**config.mk**
```make
export PLATFORM = asap7
export DESIGN_NAME = gshare_predictor
export DESIGN_NICKNAME = d
export VERILOG_FILES = /design/src/rtl/bp_pkg.sv /design/src/rtl/bp_sat_counter_table.sv /design/src/rtl/gshare_predictor.sv
export SDC_FILE = /design/constraint.sdc
export NUM_CORES = 1
export LEC_CHECK = 0
export BUFFER_PORTS_ARGS = -buffer_cell BUFx2_ASAP7_75t_R
export CORE_MARGIN = 2.5
export CORE_UTILIZATION = 45
export CORNER = BC
export CTS_CLUSTER_DIAMETER = 25
export DETAILED_ROUTE_END_ITERATION = 10
export PLACE_DENSITY_LB_ADDON = 0.05
export SETUP_SLACK_MARGIN = 15.0
export SYNTH_ARGS = -nofsm -noshare
export SYNTH_HDL_FRONTEND = slang
export SYNTH_SLANG_ARGS = --single-unit
```
**constraint.sdc**
```tcl
# times in ps, capacitances in fF
create_clock -name clk -period 370 [get_ports clk]
set_input_delay 37 -clock clk [delete_from_list [all_inputs] [get_ports clk]]
set_output_delay 37 -clock clk [all_outputs]
set_load 2 [all_outputs]
```
**src/rtl/bp_pkg.sv**
```systemverilog
// Shared types and helpers for the gshare branch predictor: hash, saturating counter step,
// weakly-not-taken init value and the PHT sweep FSM encoding.
package bp_pkg;

  localparam int IDX_W_MAX = 16;
  localparam int CTR_W_MAX = 4;

  typedef enum logic {
    ST_INIT,
    ST_READY
  } bp_state_e;

  // Callers zero-extend both operands to IDX_W_MAX and truncate the result.
  function automatic logic [IDX_W_MAX-1:0] hash_idx(input logic [IDX_W_MAX-1:0] pc_bits,
                                                     input logic [IDX_W_MAX-1:0] ghr_bits);
    return pc_bits ^ ghr_bits;
  endfunction

  function automatic logic [CTR_W_MAX-1:0] sat_next(input logic [CTR_W_MAX-1:0] ctr,
                                                     input logic                 taken,
                                                     input int                   ctr_w);
    logic [CTR_W_MAX-1:0] ctr_max;
    ctr_max = CTR_W_MAX'((1 << ctr_w) - 1);
    if (taken) return (ctr == ctr_max) ? ctr : ctr + 1'b1;
    else       return (ctr == '0)      ? ctr : ctr - 1'b1;
  endfunction

  // Weakly not-taken: 2**(ctr_w-1)-1.
  function automatic logic [CTR_W_MAX-1:0] wnt_value(input int ctr_w);
    return CTR_W_MAX'((1 << (ctr_w - 1)) - 1);
  endfunction

endpackage

```
**src/rtl/bp_sat_counter_table.sv**
```systemverilog
// PHT of saturating counters with a post-reset init sweep and one shared write port.
// Optional PHT_BYPASS_EN forwards a same-cycle update into the lookup result.
module bp_sat_counter_table
  import bp_pkg::*;
#(
  parameter int IDX_W = 8,
  parameter int CTR_W = 2
) (
  input  logic             clk,
  input  logic             rst,
  output logic             init_busy,
  input  logic [IDX_W-1:0] rd_idx,
  output logic             rd_taken,
  input  logic             upd_en,
  input  logic [IDX_W-1:0] upd_idx,
  input  logic             upd_taken
);

  localparam int DEPTH = 2 ** IDX_W;
  localparam logic [CTR_W-1:0] WNT = CTR_W'(wnt_value(CTR_W));

  logic [CTR_W-1:0] pht [DEPTH];

  bp_state_e        state, state_nxt;
  logic [IDX_W-1:0] ptr, ptr_nxt;
  logic             wr_en;
  logic [IDX_W-1:0] wr_idx;
  logic [CTR_W-1:0] wr_data;
  logic [CTR_W-1:0] upd_ctr_next;

  assign upd_ctr_next = CTR_W'(sat_next(CTR_W_MAX'(pht[upd_idx]), upd_taken, CTR_W));

  always_ff @(posedge clk or posedge rst) begin
    if (rst) begin
      state <= ST_INIT;
      ptr   <= '0;
    end else begin
      state <= state_nxt;
      ptr   <= ptr_nxt;
    end
  end

  // NOTE: every output of this block is defaulted first so no path leaves a latch behind.
  always_comb begin
    state_nxt = state;
    ptr_nxt   = ptr;
    wr_en     = 1'b0;
    wr_idx    = ptr;
    wr_data   = WNT;
    case (state)
      ST_INIT: begin
        wr_en   = 1'b1;
        ptr_nxt = ptr + 1'b1;
        if (ptr == '1) state_nxt = ST_READY;
      end
      ST_READY: begin
        if (upd_en) begin
          wr_en   = 1'b1;
          wr_idx  = upd_idx;
          wr_data = upd_ctr_next;
        end
      end
      default: state_nxt = ST_INIT;
    endcase
  end

  // NOTE: the array has no reset so it maps onto RAM; the INIT sweep gives it a known value.
  always_ff @(posedge clk) begin
    if (wr_en) pht[wr_idx] <= wr_data;
  end

  assign init_busy = (state == ST_INIT);

`ifdef PHT_BYPASS_EN
  assign rd_taken = (upd_en && (state == ST_READY) && (upd_idx == rd_idx))
                    ? upd_ctr_next[CTR_W-1] : pht[rd_idx][CTR_W-1];
`else
  assign rd_taken = pht[rd_idx][CTR_W-1];
`endif

endmodule

```
**src/rtl/gshare_predictor.sv**
```systemverilog
// Gshare predictor top: GHR, PC/GHR hash and registered prediction outputs.
// Build with PHT_BYPASS_EN to forward a same-index update into the prediction.
module gshare_predictor
  import bp_pkg::*;
#(
  parameter int PC_WIDTH  = 32,
  parameter int PHT_IDX_W = 8,
  parameter int GHR_LEN   = 8,
  parameter int CTR_W     = 2
) (
  input  logic                 clk,
  input  logic                 rst,
  output logic                 init_busy,
  input  logic                 pred_req,
  input  logic [PC_WIDTH-1:0]  pred_pc,
  output logic                 pred_valid,
  output logic                 pred_taken,
  output logic [PHT_IDX_W-1:0] pred_idx,
  input  logic                 upd_valid,
  input  logic [PHT_IDX_W-1:0] upd_idx,
  input  logic                 upd_taken,
  output logic [GHR_LEN-1:0]   ghr_out
);

  logic [GHR_LEN-1:0]   ghr, ghr_nxt;
  logic [PHT_IDX_W-1:0] ghr_ext;
  logic [PHT_IDX_W-1:0] lookup_idx;
  logic                 lookup_taken;
  logic                 ready;

  // PC bits outside the index window never reach the hash.
  logic unused_pc_bits;
  assign unused_pc_bits = ^{pred_pc[PC_WIDTH-1:PHT_IDX_W+2], pred_pc[1:0]};

  always_comb begin
    ghr_ext              = '0;
    ghr_ext[GHR_LEN-1:0] = ghr;
  end

  assign lookup_idx = PHT_IDX_W'(hash_idx(IDX_W_MAX'(pred_pc[PHT_IDX_W+1:2]),
                                          IDX_W_MAX'(ghr_ext)));
  assign ready      = ~init_busy;

  bp_sat_counter_table #(
    .IDX_W(PHT_IDX_W),
    .CTR_W(CTR_W)
  ) u_pht (
    .clk      (clk),
    .rst      (rst),
    .init_busy(init_busy),
    .rd_idx   (lookup_idx),
    .rd_taken (lookup_taken),
    .upd_en   (upd_valid),
    .upd_idx  (upd_idx),
    .upd_taken(upd_taken)
  );

  if (GHR_LEN == 1) begin : g_ghr_1
    assign ghr_nxt = upd_taken;
  end else begin : g_ghr_n
    assign ghr_nxt = {ghr[GHR_LEN-2:0], upd_taken};
  end

  // NOTE: non-blocking update, so a lookup on the same edge hashes the pre-update GHR.
  always_ff @(posedge clk or posedge rst) begin
    if (rst)                      ghr <= '0;
    else if (upd_valid && ready)  ghr <= ghr_nxt;
  end

  always_ff @(posedge clk or posedge rst) begin
    if (rst) begin
      pred_valid <= 1'b0;
      pred_taken <= 1'b0;
      pred_idx   <= '0;
    end else begin
      pred_valid <= pred_req && ready;
      if (pred_req && ready) begin
        pred_idx   <= lookup_idx;
        pred_taken <= lookup_taken;
      end
    end
  end

  assign ghr_out = ghr;

endmodule

```
# After elaboration in Yosys (flattened, before gate mapping)
# Memories as Yosys holds them, arrays and structs flattened. A register that Yosys moved wholly into a read port is not among the register bits.
# Cells that the tools add are included.
[totals]
regBits = 26
n_memories = 1
ram_bits = 512
out_inout_bits = 19
elab_cells = 29
[op_classes]
eq_ne = 2
bitwise_logic = 2
n_reduce_logical = 3
mux = 13
n_addsub = 3
[mem_list]
columns = ["memory", "depth", "word_bits", "rd", "rd_ports_with_merged_regs", "write_ports", "line", "rtl"]
rows = [
  ["u_pht.pht", 256, 2, 2, 1, 1, "bp_sat_counter_table.sv:22", "logic [CTR_W-1:0] pht [DEPTH];"],
]
[ops]
columns = ["cell", "n"]
rows = [
  ["$mux W8", 2],
  ["$mux W2", 5],
  ["$add A8 B1 Y8 const B", 1],
  ["$eq A8 B8 Y1 const B", 1],
  ["$xor A8 B8 Y8", 1],
  ["$mux W1", 5],
  ["$add A2 B1 Y2 const B", 1],
  ["$eq A2 B2 Y1 const B", 1],
  ["$logic_and A1 B1 Y1", 2],
  ["$logic_not A2 Y1", 1],
  ["$pmux W1 S2", 1],
  ["$sub A2 B1 Y2 const B", 1],
  ["$not A1 Y1", 1],
]

# Depth between registers and ports, before layout
# Gate-level depths: netlist (run 1).
# An unclocked memory read counts as a cell.
[logic_depth]
ltp_word = 6
mapped_depth = 16
mapped_depth_nobuf = 9

# Hierarchy
# A second synthesis (run 1) with hierarchy kept.
[unflattened]
cells_unflattened = 4147
area_unflattened_um2 = 485.193
[modules_own_cells]
columns = ["mod", "n_inst", "cells_each", "area_per_inst_um2"]
rows = [
  ["bp_sat_counter_table", 1, 4060, 472.115],
  ["gshare_predictor", 1, 87, 13.078],
]

# Worst setup path before layout (run 1)
# No wires, ideal clock.
[synth_timing]
kind = "input-to-reg"
startpoint = "input port upd_idx[0]"
endpoint = "memory u_pht.pht[100][0]"
path_stages = 14
setup_ps = 15.2
slack_ps = 31.4
n_path_buf = 7
arrival_ps = 323.4
cell_sequence = "BUFx6f -> BUFx6f -> BUFx2 -> OA211x2 -> OA33x2 -> OA211x2 -> AOI211x1 -> AO221x1 -> OA21x2 -> BUFx3 -> BUFx3 -> BUFx2 -> BUFx2 -> OA211x2"
[synth_between]
elab_chain_len = 6
word_cells_on_any_way = 12
classes_between = "add/sub: 2; eq/ne: 1; mux: 7; reduce/logical: 1; memory: 1"
[synth_rtl]
columns = ["element", "line", "rtl"]
rows = [
  ["start: declaration", "gshare_predictor.sv:20", "input logic [PHT_IDX_W-1:0] upd_idx,"],
  ["$mem_v2 Z256 W2", "--", ""],
  ["$sub A2 B1 Y2 (tied with other cells)", "bp_pkg.sv:25", "else return (ctr == '0) ? ctr : ctr - 1'b1;"],
  ["$mux W2 (on tied branches)", "bp_pkg.sv:25, bp_pkg.sv:24", ""],
  ["$mux W2", "bp_pkg.sv:24", "if (taken) return (ctr == ctr_max) ? ctr : ctr + 1'b1;"],
  ["$mux W2", "bp_sat_counter_table.sv:57", "if (upd_en) begin"],
  ["$mux W2", "bp_sat_counter_table.sv:50", "case (state)"],
  ["end: declaration", "bp_sat_counter_table.sv:22", ""],
]
# Parallel ways exist; a longest one is shown, timed or not.

# Worst setup path in the final report (run 1)
[layout_timing]
startpoint = "input port upd_idx[0]"
endpoint = "memory u_pht.pht[197][1]"
# The elaborated chain is that of the path after synthesis.

==> results of run 1 <==
## per-layer routing
layer | vias to the layer above | share of wire [%] | global-route usage [%]
M7 | - | 0 | 0
M6 | 0 | 0 | 0
M5 | 0 | 2.2 | 2.02
M4 | 249 | 9.3 | 2.11
M3 | 3750 | 48 | 26.1
M2 | 32800 | 40 | 32.0
M1 | 19800 | - | -
## critical path: stages
cell and delay [ps]:
BUFx8 19, INVx2 24, BUFx3 26, OA211x2 46, OA33x2 29, OA211x2 26, AOI211x1 13, AO221x1 30
OAI21x1 16, BUFx6f 21, BUFx6f 16, BUFx6f 18, OA211x2 36, AO211x2 16
## path summary, 6_finish.rpt
check / startpoint / end / slack [ps] / depth (start not counted)
hold reg to reg: pred_idx[7] / pred_idx[7] / 50 / 2
max in group asynchronous: rst / u_pht.ptr[0] / 312 / 3
setup reg to reg: u_pht.pht[205][1] / u_pht.pht[189][0] / 18 / 11
hold / removal: pred_pc[7] / pred_idx[5] / 12 / 4
min in group asynchronous: rst / pred_valid / 16 / 3
setup / recovery: upd_idx[0] / u_pht.pht[197][1] / 10 / 14
## power by group
part           switching [W]  leakage (nW)  internal (W)  total [W]
sequential                 0          75.4       0.00215    0.00215
clock               0.000911          15.1       0.00115    0.00206
combinational       0.000695           399      0.000371    0.00107
## through the flow
step | utilization (%) | setup TNS (ps) | hold WS [ps] | setup WS (ps) | instances
after floorplan | - | 0 | 47.8 | 31.4 | 5421
after global placement | 46.3 | -14547 | 49.0 | -36.0 | 5540
after detailed placement | 46.3 | -13763 | 49.6 | -37.0 | 5540
final | 47.4 | 0 | 12.0 | 10.3 | 5615
after global routing | 47.4 | 0 | 4.91 | 15.0 | 5615
after CTS | 47.4 | 0 | 2.18 | 21.2 | 5611
## timing repair
| action | in CTS | in global routing |
|---|---|---|
| setup buffers | 0 | 4 |
| endpoints found under the hold margin | 14 | 0 |
| hold buffers | 8 | 0 |
| resized for setup | 0 | 2 |
| setup endpoints to repair | 0 | 11 |
## final cells by class
cell class | instances | share of cell area (%)
Multi-Input combinational cell | 3851 | 63.6
Sequential cell | 539 | 22.7
Timing Repair Buffer | 541 | 8.35
Clock buffer | 58 | 2.15
Inverter | 238 | 1.49
Tap cell | 356 | 1.48
Tie cell | 27 | 0.168
Clock inverter | 5 | 0.0518
## placed cells by master (no fill, tap or decap), types with 100 or more instances in the layout
master	count
AO211x2	179
AO21x1	316
AND2x2	249
OA21x2	214
BUFx3	292
OR4x1	272
OA211x2	657
AOI21x1	161
INVx1	235
DFFHQNx1	512
OA31x2	259
NAND2x1	202
NOR2x1	100
AND3x1	255
OR3x1	544
OAI21x1	168
AO221x1	100
BUFx6f	202
## cells by family (layout without fill, tap and decap cells)
logic type / count (synthesis) / after routing
other: 1 / 27
buffers and inverters: 1004 / 842
AND/OR/NAND/NOR: 1684 / 1684
AO/OA/AOI/OAI: 2147 / 2147
XOR/XNOR: 20 / 20
flip-flops: 539 / 539
## sequential cells by signal (all words and copies together) (netlist names)
name         flops
u_pht.pht      512
ghr_out          8
pred_idx         8
u_pht.ptr        8
pred_taken       1
pred_valid       1
u_pht.state      1
==> results.json, run 1 <==
{
  "status": "complete, no violations",
  "multi_input_area_um2": 448,
  "synth-compound-area-share_pct": 43.4,
  "final_cell_area_um2": 703,
  "max_slew.worst_pin.slew_ps": 265,
  "port_buffers": 39,
  "ant_nets": 0,
  "period_minus_slack_ps": 360,
  "peakVddDrop_mv": 3.73,
  "drtIter0Drc": 1630,
  "synthTopCellsByArea": "DFFHQNx1 (22%), OA211x2 (11%), OA31x2 (8.4%)",
  "async_flop_share_pct": 5.01,
  "vias": 56600,
  "cts_sinks": 539,
  "layout.nets": 5278,
  "die-area_um2": 1910,
  "max_slew_margin_pct": 17.3,
  "regArea_um2": 160,
  "cp_max_fo": 24,
  "viasPerCell": 10.1,
  "drc": 0,
  "synth_comb_area_leader": "compound AO/OA/AOI/OAI gates",
  "cts_tree": "done",
  "n_antenna_cell": 0,
  "grt_pass1_vias": 45900,
  "final_max_slew_viol_count": 0,
  "powerDensity_nw_per_um2": 7500,
  "overflow": 0,
  "die_y_um": 43.7,
  "ys_ff_latch": 539,
  "required_ps": 437,
  "area_growth_pct": 4.28,
  "yosysMostFrequentCell": "BUFx2",
  "wl_per_cell_um": 3.85,
  "ys_seq_area_share_pct": 23.7,
  "cts_root_buf": "BUFx8",
  "start_kind": "input port",
  "routabilityCongestion": 0.590,
  "drt_first_pass_iters": 7,
  "postPlaceCellArea_um2": 687,
  "rows": 142,
  "cts-htree-levels": 2,
  "yosys.area.top_type": "DFFHQNx1",
  "hpwl_um": 14300,
  "cp-end-kind": "flop",
  "setup_viol": 0,
  "wl_um": 21600,
  "skew_ps": 10.7,
  "timing.fmax_mhz": 2780,
  "synth_flop_cell": "DFFHQNx1",
  "post-layout-total-power_w": 0.00527,
  "synth_xor_xnor_area_share_pct": 0.476,
  "synth-simple-area-share_pct": 22.4,
  "drive_gt1_share_pct": 43.5,
  "synthDistinctLibCells": 38,
  "m2_length_um": 8650,
  "critPathArrivalTime_ps": 426,
  "synth_top_area_share_pct": 22.1,
  "p_leak_nw": 490,
  "ys_warn_count": 1,
  "cts_buffers": 35,
  "synth.avg_cell_area_um2": 0.125,
  "gr-usage-all-layers_pct": 12.9,
  "grt_pass1_wl_um": 30400,
  "syn_inst": 5395,
  "drv_cap": 0,
  "final-hold-violation-count": 0,
  "cts_buffer_depth": 3,
  "wl_m4_um": 2010,
  "dr_wl_m3_um": 10500,
  "initial_core_util_pct": 45.5,
  "synthAdderAreaFrac_pct": 0,
  "min_period_over_period_pct": 97.2,
  "netlist_area_um2": 674,
  "n_fill_cell": 7652,
  "clock_latency_ps": 80,
  "core_area_um2": 1480,
  "hold_path_class": "in -> reg",
  "rsz0062_at_grt": "false",
  "ys_top_cells_by_count": "BUFx2 (708), OA211x2 (657), OR3x1 (544), DFFHQNx1 (512), AO21x1 (316)",
  "ios": 64,
  "die_w_um": 43.7,
  "worstSetupPathType": "in -> reg",
  "grt_max_degree": 124,
  "clk_pin_slew_ps": 13
}
No activity file was read; power rests on OpenSTA's default activity.
==> run 2: changes to the inputs <==
- clock period: 370 -> 410 ps (I/O delays scaled with it)
==> run 2 against run 1 <==
Effect of this change: the run now ends with max-slew violations unresolved; first-iteration DRC count down 9.9%; power down 11%; setup slack better by 36 ps; routed wire length down 1.2%; combinational power down 10%; via count down 1.3%; sequential share of layout area up 0.17 points; design area down 0.74%; final cell count down 1.4%; critical endpoint is now u_pht.pht[69][0].
==> results.json, run 2 (synthesized netlist as in run 1, its figures left out) <==
{
  "status": "finished, violations left",
  "failed_checks": "max-slew violations",
  "cts-htree-levels": 2,
  "start_kind": "input port",
  "port_buffers": 39,
  "min_period_over_period_pct": 88.8,
  "largest_reg_flops": 512,
  "routabilityCongestion": 0.591,
  "overflow": 0,
  "post-layout-total-power_w": 0.00469,
  "n_antenna_cell": 0,
  "max_slew_margin_pct": -8.64,
  "layout_common_cells": "OA211x2 (657), OR3x1 (544), DFFHQNx1 (512)",
  "grt_max_degree": 135,
  "area_growth_pct": 3.51,
  "clock_latency_ps": 77,
  "cts_buffer_depth": 3,
  "critPathArrivalTime_ps": 433,
  "worst_slack_ps": 45.9,
  "die_w_um": 43.7,
  "powerDensity_nw_per_um2": 6720,
  "m2_length_um": 8590,
  "timing.fmax_mhz": 2750,
  "drive_gt1_share_pct": 42.7,
  "dr_wl_m3_um": 10300,
  "slowest_stage": "OR4x1",
  "final_max_slew_viol_count": 43,
  "dp_slack_ps": -5.79,
  "cp_max_fo": 51,
  "drc": 0,
  "rows": 142,
  "required_ps": 479,
  "viasPerCell": 10.1,
  "max_slew.worst_pin.slew_ps": 348,
  "vias": 55900,
  "skew_ps": 9.19,
  "cts_buffers": 36,
  "die-area_um2": 1910,
  "hold_path_class": "in -> reg",
  "hpwl_um": 13700,
  "post_cts_resized": 0,
  "period_minus_slack_ps": 364,
  "worstSetupPathType": "in -> reg",
  "grt_pass1_vias": 45300,
  "peakVddDrop_mv": 3.34,
  "clk_pin_slew_ps": 13,
  "grt_pass1_wl_um": 30100,
  "hold_buffers": 8,
  "setup_viol": 0,
  "ios": 64,
  "initial_core_util_pct": 45.5,
  "wl_um": 21300,
  "drtIter0Drc": 1468,
  "cp-end-kind": "flop",
  "top_register": "u_pht.pht",
  "drt_first_pass_iters": 5,
  "multi_input_area_um2": 448,
  "wl_m4_um": 1970,
  "rsz0062_at_grt": "false",
  "drv_cap": 0,
  "cp_cell_sequence": "BUFx8, INVx2, BUFx6f, OA211x2, AOI211x1, OR4x1, AO33x2, OA21x2, BUFx6f, BUFx24, OR4x1, OA211x2",
  "cts_root_buf": "BUFx8",
  "gr-usage-all-layers_pct": 12.7,
  "regArea_um2": 160,
  "n_fill_cell": 7421,
  "die_y_um": 43.7,
  "ant_nets": 0,
  "cts_tree": "done",
  "cts_setup_buffers": 0,
  "wl_per_cell_um": 3.85,
  "core_area_um2": 1480,
  "layout_commonest_cell": "OA211x2",
  "cts_sinks": 539,
  "max_stage_delay_ps": 37,
  "layout.nets": 5204,
  "p_leak_nw": 484,
  "final-hold-violation-count": 0,
  "routed.top_layer": "M6"
}
==> run 2: cell types whose count changed in the layout (fill, tap and decap cells not counted), sizes merged <==
cell	before	now
BUF	599	519
CKINVDC	0	1
INV	243	246
==> run 2: critical path, delay by kind of cell <==
family                 cells  cell delay (ps)
AOI/OAI and AO/OA          5              132
buffers and inverters      5              114
and+or+nand+nor            2               67
==> run 2: final cells by class <==
class	instances	share of cell area [%]
Clock buffer	53	2.00
Clock inverter	9	0.142
Inverter	238	1.50
Multi-Input combinational cell	3851	64.1
Sequential cell	539	22.9
Tap cell	356	1.49
Tie cell	27	0.169
Timing Repair Buffer	466	7.75
==> run 2: path summary, 6_finish.rpt <==
| path | to | startpoint | depth (start not counted) | slack, ps |
|---|---|---|---|---|
| min in group asynchronous | pred_valid | rst | 3 | 21 |
| worst min-delay path | ghr_out[7] | upd_valid | 3 | 12 |
| max in group asynchronous | u_pht.ptr[2] | rst | 3 | 342 |
| worst max register to register | u_pht.pht[140][0] | u_pht.state | 9 | 54 |
| worst min register to register | pred_idx[7] | pred_idx[7] | 2 | 49 |
| worst max-delay path | u_pht.pht[69][0] | upd_idx[0] | 12 | 46 |
==> run 2: stage by stage <==
stage / hold slack (ps) / cells / area (um^2) / util [%] / setup TNS [ps]
6_report: 11.9 / 5539 / 698 / 47.1 / 0
4_1_cts: 2.16 / 5539 / 698 / 47.1 / 0
3_5_place_dp: 48.8 / 5469 / 683 / 46.0 / -308
2_1_floorplan: 47.8 / 5421 / 676 / - / 0
3_3_place_gp: 49.1 / 5469 / 683 / 46.0 / 0
5_1_grt: 6.35 / 5539 / 698 / 47.1 / 0
==> run 2: power by group <==
group	total, W	switching, W	internal [W]
registers	0.00194	0	0.00194
clock network	0.00179	0.000829	0.000962
logic	0.000962	0.000625	0.000337
total	0.00469	0.00145	0.00324
==> run 2: per-layer routing <==
metal	up-vias	GRT usage, %
M2	32200	31.5
M1	19700	-
M4	263	2.13
M6	0	0
M7	-	0
M3	3720	25.9
M5	2	1.90
==> run 3: changes to the inputs <==
- PLACE_DENSITY: unset -> 0.68
- PLACE_DENSITY_LB_ADDON: 0.05 -> unset
- RECOVER_POWER: unset -> 50
==> run 3 against run 2 <==
Effect of this change: the flow still finishes with violations (max-slew violations); clock power up 4%; largest power group unchanged; fmax down 9.8%; power up 1.1%; design area down 0.40%.
==> results.json, run 3 (synthesized netlist as in run 1, its figures left out) <==
{
  "gr-usage-all-layers_pct": 11.8,
  "layout.nets": 5191,
  "cell_internal_pwr_w": 0.00333,
  "initial_core_util_pct": 45.5,
  "setup_viol": 0,
  "drv_cap": 0,
  "layout_common_cells": "OA211x2 (657), OR3x1 (544), DFFHQNx1 (512)",
  "max_slew_margin_pct": -16.5,
  "grt_pass1_vias": 46500,
  "cts_buffer_depth": 3,
  "cp-end-kind": "flop",
  "cts_sinks": 539,
  "overflow": 0,
  "clkPwrFrac_pct": 39.3,
  "reg2reg_slack_ps": 32,
  "worstSetupPathType": "in -> reg",
  "tns_ps": 0,
  "p_sw_share_pct": 29.8,
  "top_register": "u_pht.pht",
  "regArea_um2": 160,
  "reg2reg_depth": 8,
  "cts_tree": "done",
  "max_slew.worst_pin.slew_ps": 373,
  "cts_buffers": 34,
  "start_kind": "input port",
  "ios": 64,
  "place_inst": 5460,
  "core_area_um2": 1480,
  "period_minus_slack_ps": 403,
  "combPwrFrac_pct": 19.8,
  "rsz0062_at_grt": "false",
  "ant_nets": 0,
  "failed_checks": "max-slew violations",
  "final_cells": 5527,
  "final_max_slew_viol_count": 76,
  "drc": 0,
  "status": "finished, violations left",
  "cts_root_buf": "BUFx8",
  "wl_per_cell_um": 3.59,
  "powerDensity_nw_per_um2": 6820,
  "max_stage_delay_ps": 55,
  "min_period_over_period_pct": 98.4,
  "critPathArrivalTime_ps": 473,
  "drt_first_pass_iters": 5,
  "die_w_um": 43.7,
  "timing.fmax_mhz": 2480,
  "seq_power_share_pct": 40.9,
  "routabilityCongestion": 0.601,
  "viasPerCell": 10.2,
  "grt_max_degree": 157,
  "drtIter0Drc": 1838,
  "multi_input_area_um2": 447,
  "cts_setup_buffers": 0,
  "hold_path_class": "in -> async",
  "area_growth_pct": 3.10,
  "die_y_um": 43.7,
  "n_fill_cell": 7148,
  "p_leak_nw": 480,
  "n_antenna_cell": 0,
  "vias": 56200,
  "required_ps": 480,
  "rows": 142,
  "hpwl_um": 12800,
  "largest_reg_flops": 512,
  "drive_gt1_share_pct": 42.5,
  "wl_um": 19800,
  "port_buffers": 39,
  "clk_pin_slew_ps": 13,
  "cpMostUsedCell": "BUFx2",
  "cp_cell_sequence": "BUFx8, BUFx2, BUFx2, NOR2x1, AO21x1, AOI221x1, AO221x1, AO33x2, AO221x1, OA21x2, BUFx2, BUFx6f, OR4x1, OA211x2",
  "layout_commonest_cell": "OA211x2",
  "p_sw_w": 0.00141,
  "cp_max_fo": 26,
  "cts-htree-levels": 2,
  "slowest_stage": "BUFx2",
  "r2r-start": "u_pht.state",
  "skew_ps": 9.09,
  "r2r_end": "u_pht.pht[8][0]",
  "final-hold-violation-count": 0,
  "peakVddDrop_mv": 4.03,
  "clock_latency_ps": 78,
  "die-area_um2": 1910,
  "grt_pass1_wl_um": 28500
}
## run 3: layout make-up
| type | count | area share, % |
|---|---|---|
| clock buffer | 59 | 2.24 |
| inverter | 238 | 1.50 |
| multi-input combinational | 3851 | 64.3 |
| clock inverter | 2 | 0.0315 |
| timing repair buffer | 455 | 7.29 |
| tie | 27 | 0.170 |
| tap | 356 | 1.49 |
| sequential | 539 | 22.9 |
## run 3: per-stage QoR
stage	utilization [%]	total power, W	worst slack (ps)	hold WS (ps)	cell area (um^2)
after floorplan	-	0.00272	67.4	47.8	676
after global placement	45.9	0.00294	3.47	49.5	681
after detailed placement	45.9	0.00294	2.74	49.8	681
after CTS	47.0	0.00474	54.6	2.12	697
after global routing	46.9	0.00481	10.9	6.71	695
final	46.9	0.00474	6.58	11.5	695
## run 3: worst max-delay path: cells and delay by family
| family | cells | cell delay (ps) |
|---|---|---|
| buffers and inverters | 5 | 181 |
| AOI/OAI and AO/OA | 7 | 170 |
| and+or+nand+nor | 2 | 43 |
## run 3: worst max-delay path by stage
stage,from,endpoint,slack [ps],cells after the start
6_report,upd_idx[0],u_pht.pht[143][0],7,14
5_1_grt,upd_idx[0],u_pht.pht[138][1],11,15
4_1_cts,u_pht.state,u_pht.pht[214][0],55,9
3_5_place_dp,upd_idx[0],u_pht.pht[10][0],3,13
3_3_place_gp,upd_idx[2],u_pht.pht[150][0],3,12
2_1_floorplan,upd_idx[0],u_pht.pht[100][0],67,14
## run 3: power by group through the flow
stage / clock (W) / combinational [W] / sequential [W]
floorplan: 0 / 0.000715 / 0.00201
finish: 0.00187 / 0.000938 / 0.00194
detailed placement: 0 / 0.000933 / 0.00201
global route: 0.00192 / 0.000956 / 0.00194
global placement: 0 / 0.000930 / 0.00201
CTS: 0.00186 / 0.000936 / 0.00194
## run 3: what timing repair did
item / CTS / global route
endpoints found under the hold margin: 8 / 0
hold buffers: 6 / 0
gates resized for setup: 0 / 0
## run 3: per-layer routing
metal,wire length (um),global-route usage [%],up-vias
M1,-,-,19700
M2,6830,28.0,31300
M3,9540,23.8,4826
M4,2960,3.43,356
M5,496,2.06,6
M6,9,0,0
M7,0,0,-
